### config.mk
export PLATFORM = ihp-sg13g2
export DESIGN_NAME = issue_queue
export DESIGN_NICKNAME = d
export VERILOG_FILES = /design/src/rtl/issue_queue.sv
export SDC_FILE = /design/constraint.sdc
export NUM_CORES = 2
export LEC_CHECK = 0
export BUFFER_PORTS_ARGS = -buffer_cell sg13g2_buf_2
export CAP_MARGIN = 25
export CORE_MARGIN = 20
export CORE_UTILIZATION = 60
export CTS_BUF_LIST = sg13g2_buf_8
export CTS_CLUSTER_SIZE = 8
export DETAILED_ROUTE_END_ITERATION = 6
export PLACE_DENSITY_LB_ADDON = 0.05
export SLEW_MARGIN = 30
export SYNTH_ARGS = -nofsm -noshare
export SYNTH_HDL_FRONTEND = slang
export SYNTH_SLANG_ARGS = --single-unit
### constraint.sdc
create_clock -name clk -period 1.8 [get_ports clk]
set_input_delay 0.27 -clock clk [delete_from_list [all_inputs] [get_ports clk]]
set_output_delay 0.27 -clock clk [all_outputs]
set_load 0.02 [all_outputs]
### src/rtl/issue_queue.sv
// Dual-ported issue queue between decode and dispatch.
// A circular buffer holds up to DEPTH entries. Up to two entries are written
// and up to two are issued each cycle. The two oldest entries are always
// presented to dispatch, with bit0 of each output acting as the busy flag.
module issue_queue #(
  parameter int DEPTH = 8
) (
  input  logic                     clk,
  input  logic                     rst,
  input  logic                     flush,
  input  logic [1:0]               in_valid,
  input  logic [106:0]             in_inst0,
  input  logic [106:0]             in_inst1,
  output logic                     iq_allin,
  input  logic [1:0]               issue_enable,
  output logic [106:0]             inst0_to_dispatch,
  output logic [106:0]             inst1_to_dispatch,
  output logic [$clog2(DEPTH):0]   iq_count,
  output logic                     iq_empty
);

  localparam int AW = $clog2(DEPTH);
  localparam int CW = AW + 1;

  // Bit0 of each stored entry is replaced by the busy flag on the way out,
  // so only bits [106:1] are kept.
  logic [106:1]  r_mem [DEPTH];
  logic [AW-1:0] r_wr_ptr;
  logic [AW-1:0] r_rd_ptr;
  logic [CW-1:0] r_count;

  logic [AW-1:0] w_wr_ptr1;
  logic [AW-1:0] w_rd_ptr1;
  logic [1:0]    w_push_n;
  logic [1:0]    w_pop_req;
  logic [1:0]    w_pop_n;
  logic          w_unused_bit0;

  assign w_unused_bit0 = in_inst0[0] ^ in_inst1[0];

  assign w_wr_ptr1 = r_wr_ptr + AW'(1);
  assign w_rd_ptr1 = r_rd_ptr + AW'(1);

  // There is always room for two entries when fewer than DEPTH-1 are held.
  assign iq_allin = (r_count <= CW'(DEPTH - 2));
  assign iq_count = r_count;
  assign iq_empty = (r_count == '0);

  // Number of entries accepted this cycle; nothing is accepted without room.
  always_comb begin
    w_push_n = 2'd0;
    if (iq_allin) begin
      case (in_valid)
        2'b01, 2'b10: w_push_n = 2'd1;
        2'b11:        w_push_n = 2'd2;
        default:      w_push_n = 2'd0;
      endcase
    end
  end

  // Number of entries issued this cycle, clamped to what is actually held.
  always_comb begin
    w_pop_req = 2'd0;
    case (issue_enable)
      2'b01:   w_pop_req = 2'd1;
      2'b10:   w_pop_req = 2'd2;
      default: w_pop_req = 2'd0;
    endcase
    w_pop_n = w_pop_req;
    if (CW'(w_pop_req) > r_count) begin
      w_pop_n = r_count[1:0];
    end
  end

  // Pointer and occupancy state; flush discards everything, including any
  // push or pop requested in the same cycle.
  always_ff @(posedge clk or posedge rst) begin
    if (rst) begin
      r_wr_ptr <= '0;
      r_rd_ptr <= '0;
      r_count  <= '0;
    end else if (flush) begin
      r_wr_ptr <= '0;
      r_rd_ptr <= '0;
      r_count  <= '0;
    end else begin
      r_wr_ptr <= r_wr_ptr + AW'(w_push_n);
      r_rd_ptr <= r_rd_ptr + AW'(w_pop_n);
      r_count  <= r_count + CW'(w_push_n) - CW'(w_pop_n);
    end
  end

  // Entry storage, written in program order; contents need no reset because
  // the outputs are gated by the occupancy count.
  always_ff @(posedge clk) begin
    if (iq_allin && !flush) begin
      case (in_valid)
        2'b01: r_mem[r_wr_ptr] <= in_inst0[106:1];
        2'b10: r_mem[r_wr_ptr] <= in_inst1[106:1];
        2'b11: begin
          r_mem[r_wr_ptr]  <= in_inst0[106:1];
          r_mem[w_wr_ptr1] <= in_inst1[106:1];
        end
        default: ;
      endcase
    end
  end

  // Oldest two entries, zeroed when not present.
  always_comb begin
    inst0_to_dispatch = '0;
    inst1_to_dispatch = '0;
    if (r_count >= CW'(1)) begin
      inst0_to_dispatch = {r_mem[r_rd_ptr], 1'b1};
    end
    if (r_count >= CW'(2)) begin
      inst1_to_dispatch = {r_mem[w_rd_ptr1], 1'b1};
    end
  end

endmodule
Word-level counts from Yosys, hierarchy flattened
Memory sizes are Yosys's and may differ from the RTL's.
Cells that the tools add are included.
W data, S select, Z words.
Word-level totals
  register bits: 10
  bits in latches: 0
  memory bits (writable): 848
  memory bits (read-only): 0
  input port bits: 221
  output and inout port bits: 220
  word-level logic and storage cells: 45
  memories kept: 1
Memories
  r_mem: depth 8, bits a word 106, rd ports 2, clocked after memory_dff 0, wr ports 2, line 27  | logic [106:1] r_mem [DEPTH];
Operators by class
  add/sub/neg operators: 6
  $mul: 0
  div/mod/pow operators: 0
  $lt $le $gt $ge: 4
  equal/unequal tests: 5
  shift operators: 0
  muxes and demuxes: 20
  bitwise logic cells: 2
  reduce and logical (&&, ||, !) cells: 4
Operators by type and width (count)
  $mux W107: 2
  $mux W106: 2
  $mux W1: 9
  $pmux W2 S2: 2
  $add A3 B1 Y3 const B: 2
  $add A3 B2 Y3: 2
  $eq A2 B2 Y1 const B: 3
  $mux W3: 2
  $add A4 B2 Y4: 1
  $eq A2 B1 Y1 const B: 2
  $ge A4 B1 Y1 const B: 1
  $ge A4 B2 Y1 const B: 1
  $gt A2 B4 Y1: 1
  $le A4 B3 Y1 const B: 1
  $logic_not A4 Y1: 1
  $mux W2: 2
  $mux W4: 1
  $sub A4 B2 Y4: 1
  $or A1 B1 Y1: 2
  $reduce_or A2 Y1: 1
  $logic_and A1 B1 Y1: 1
  $logic_not A1 Y1: 1

Longest topological paths before layout
  depth in word-level cells: 7
  depth in mapped cells: 13
  depth with buffers taken out: 7

Least setup slack after synthesis
OpenSTA, ideal clock, no wires.
  path kind: reg-to-output
  from: reg r_rd_ptr[0]
  to: out inst0_to_dispatch[78]
  arrival: 1.241 ns
  data required time: 1.530 ns
  setup slack: 0.289 ns
  cell stages (with the launch flop): 6
  path buffers: 3
  cell sequence: dfrbpq_1 -> buf_2 -> buf_2 -> buf_1 -> mux4_1 -> nor2_1
Between the ends
  longest elaborated chain between the ends: 2
Ends and longest elaborated chain
  start, declared: line 29  | logic [AW-1:0] r_rd_ptr;
  start signal, assigned: line 88  | r_rd_ptr <= r_rd_ptr + AW'(w_pop_n);
  $mem_v2 Z8 W106
  $mux W107: line 113  | if (r_count >= CW'(1)) begin
  end, declared: line 16  | output logic [106:0] inst0_to_dispatch,
No other way between the ends.

Worst setup path in the final report
  from: reg r_rd_ptr[1]
  to: out inst1_to_dispatch[4]
Between the ends
  longest elaborated chain between the ends: 3
Ends and longest elaborated chain
  $add A3 B1 Y3: line 42  | assign w_rd_ptr1 = r_rd_ptr + AW'(1);
  $mem_v2 Z8 W106
  $mux W107: line 116  | if (r_count >= CW'(2)) begin
  end, declared: line 17  | output logic [106:0] inst1_to_dispatch,
No other way between the ends.

==> impl_metrics.py <==
metrics = {
    "global_route": {
        "antenna_found_initial": 0,
        "grt_overflow": 0,
        "grt_pass1_wl_mm": 374.2,
        "grt_pass1_vias": 48436,
        "grt_max_degree": 17,
        "grtUsageTotal_pct": 16.67,
    },
    "hold_path": {
        "hp-class": "input pin to flip-flop",
    },
    "timing": {
        "tns_ns": -9.704,
        "tightest_slew_ns": 0.3588,
        "drv_fanout": 1,
        "fin_crit_ns": 1.935,
        "skew_ns": 0.01482,
        "timing.final.crit_share_pct": 107.5,
        "report.final.slew_viol_count": 0,
        "timing.slew.headroom_pct": 85.69,
        "fin_ws_ns": -0.1351,
        "hold_violations": 0,
        "setup_viol": 183,
        "max_freq_mhz": 516.8,
        "whs_ns": 0.09982,
        "rsz0062_at_grt": "yes",
    },
    "worst_setup_path": {
        "cp-start-kind": "flip-flop",
        "criticalPathCategory": "flip-flop to primary output",
        "crit_required_ns": 1.53,
        "cp.arrival_ns": 1.67,
        "cp_max_fo": 6,
        "crit_path_end_kind": "primary output",
        "rrSetupSlack_ns": -0.04,
    },
    "run": {
        "drv_cap": 0,
    },
    "logic_synthesis": {
        "syn_avg_cell_area_um2": 16.01,
        "synthesis.instances": 5960,
        "yosysSeqAreaShare_pct": 44.07,
        "netlist_area_mm2": 0.09540,
        "ys_ff_latch": 858,
        "synth_cell_types": 34,
        "yosys_warnings": 1,
    },
    "power": {
        "vdd_drop_max_uv": 18030,
        "powerDensity_mw_per_mm2": 751.9,
        "p_leak_nw": 3308,
        "power.total_mw": 89.62,
    },
    "placed_design": {
        "portBuffers": 438,
        "placed_cell_area_mm2": 0.1063,
        "dp_hpwl_mm": 193.7,
        "gp_congestion": 0.5261,
    },
    "route": {
        "via_per_inst": 6.625,
        "wl_mm": 259.2,
        "wl_per_cell_um": 34.13,
        "vias": 50331,
        "drt_iter0_markers": 3899,
        "ant_nets": 0,
        "drc_errors": 0,
        "dr.pass1.iters": 7,
    },
    "die": {
        "tap_cells": 0,
        "die_area_mm2": 0.1925,
        "die_h_um": 438.7,
        "dieWidth_um": 438.7,
        "ios": 441,
        "core_area_mm2": 0.1566,
        "start_util_pct": 60.91,
        "row_count": 104,
    },
    "clock_network": {
        "htreeDepth": 4,
        "cts_tree": "built",
        "cts_root_buf": "buf_8",
        "cts_buffer_depth": 3,
        "cts_inserted_buffers": 125,
        "insertion_delay_ns": 0.41,
        "postCtsHoldBufs": 0,
        "clkSinkCount": 858,
        "clk_transition_reported_paths_ns": 0.03,
    },
    "cells_and_area": {
        "final_cell_area_mm2": 0.1192,
        "ff_latch_area_mm2": 0.04204,
        "final_common_cell": "nand2_1",
        "post_route_cells_drive_above_1_share_pct": 21.56,
        "antenna-diode-count": 0,
        "nFillCells": 6726,
        "finish.utilization_pct": 76.11,
        "area_delta_synth_final_pct": 24.95,
        "layout_common_cells": "nand2_1, dfrbpq_1, a22oi_1",
        "fin_nets": 7815,
        "multi_input_area_mm2": 0.04655,
    },
    "outcome": {
        "failed_checks": "fanout limit, setup timing",
        "status": "finished with violations",
    },
}
[cell type report]
| cell class | count | area share, % |
|---|---|---|
| repair buffers | 1431 | 17.90 |
| clock inverters | 1 | 0.01522 |
| multi-input cells | 4320 | 39.05 |
| tie cells | 848 | 5.163 |
| inverters | 10 | 0.05023 |
| flip-flops and latches | 858 | 35.27 |
| clock buffers | 129 | 2.553 |
[kinds of logic (layout without fill, tap and decap cells)]
group,count (synthesis),after routing,synth area share [%]
DFF,858,858,44.07
other,1,848,0.007610
buffers and inverters,781,1571,9.047
AOI/OAI and AO/OA,1687,1687,17.67
xor gates and xnor gates,15,15,0.2283
and+or+nand+nor,2383,2383,19.69
muxes,235,235,9.284
[registers in the layout, indices dropped and copies added, names as in the netlist]
register	count
r_mem	848
iq_count	4
r_rd_ptr	3
r_wr_ptr	3
[power by group]
part | internal (mW) | total [mW] | switching [mW]
clock | 5.28 | 10.3 | 5.01
sequential | 37.5 | 41.4 | 3.94
combinational | 19.8 | 37.9 | 18.2
total | 62.5 | 89.6 | 27.1
[cell usage after synthesis]
master    instances  area [um2]
and2_1          109       988.8
mux4_1          230        8764
nand3_1           8       72.58
a21o_1            2       25.40
nor2_2            8       87.09
buf_16            3       136.1
or2_1             6       54.43
dfrbpq_1        858       42030
tiehi             1       7.258
buf_1           370        2685
nor2b_1         385        3493
xnor2_1          12       174.2
buf_2           165        1497
mux2_1            5       90.72
buf_4           137        1989
nor4_1            6       65.32
nand2_1        1424       10330
nor3_1            7       63.50
nor3_2            2       32.66
buf_8            96        2264
nand2b_1        214        1941
inv_2             1       7.258
nor4_2            4       87.09
and3_2            1       12.70
nand3b_1          2       25.40
o21ai_1         417        3783
a22oi_1         852        9243
xor2_1            3       43.55
nor2_1          204        1481
inv_1             9       48.99
a21oi_1         411        3729
a221oi_1          5       72.58
or3_1             2       25.40
nand2_2           1       10.89
[worst max-delay path, stage by stage (launching register included)]
cell,delay [ns]
dfrbpq_2,0.25
nand2_2,0.07
xor2_1,0.14
buf_2,0.14
buf_16,0.09
buf_16,0.08
mux4_1,0.28
nor2_2,0.10
buf_8,0.10
[per-layer routing]
layer   vias to the layer above  share of wire (%)  GRT usage (%)  routed length, um
Metal1                    24129                  -              -                  -
Metal2                    23660                 49          40.73             128200
Metal3                     2496                 43          26.24             111100
Metal4                       46                7.3          1.012              19050
Metal5                        -               0.35         0.1168                902
[final timing paths]
check / to / startpoint / cells past startpoint
setup reg to reg: r_mem[4][46]$_DFFE_PP_ / iq_count[2]$_DFF_PP0_ / 7
setup / recovery: inst1_to_dispatch[4] / r_rd_ptr[1]$_DFF_PP0_ / 8
hold / removal: r_mem[2][21]$_DFFE_PP_ / in_inst0[22] / 3
hold reg to reg: r_mem[1][80]$_DFFE_PP_ / r_mem[1][80]$_DFFE_PP_ / 2
max in group asynchronous: iq_count[0]$_DFF_PP0_ / rst / 3
min in group asynchronous: iq_count[3]$_DFF_PP0_ / rst / 2
[timing repair]
item / 4_1_cts / 5_1_grt
gates resized for setup: 1018 / 272
setup buffers: 37 / 31
endpoints found under the setup margin: 222 / 401
pin swaps: 55 / 44
[metrics by stage]
step | cells | worst slack, ns
5_1_grt | 7597 | -0.3099
3_3_place_gp | 7403 | 0.007167
3_5_place_dp | 7404 | -0.09785
4_1_cts | 7570 | -0.1912
6_report | 7597 | -0.1351
2_1_floorplan | 6807 | 0.2888
No activity file was read; power rests on OpenSTA's default activity.
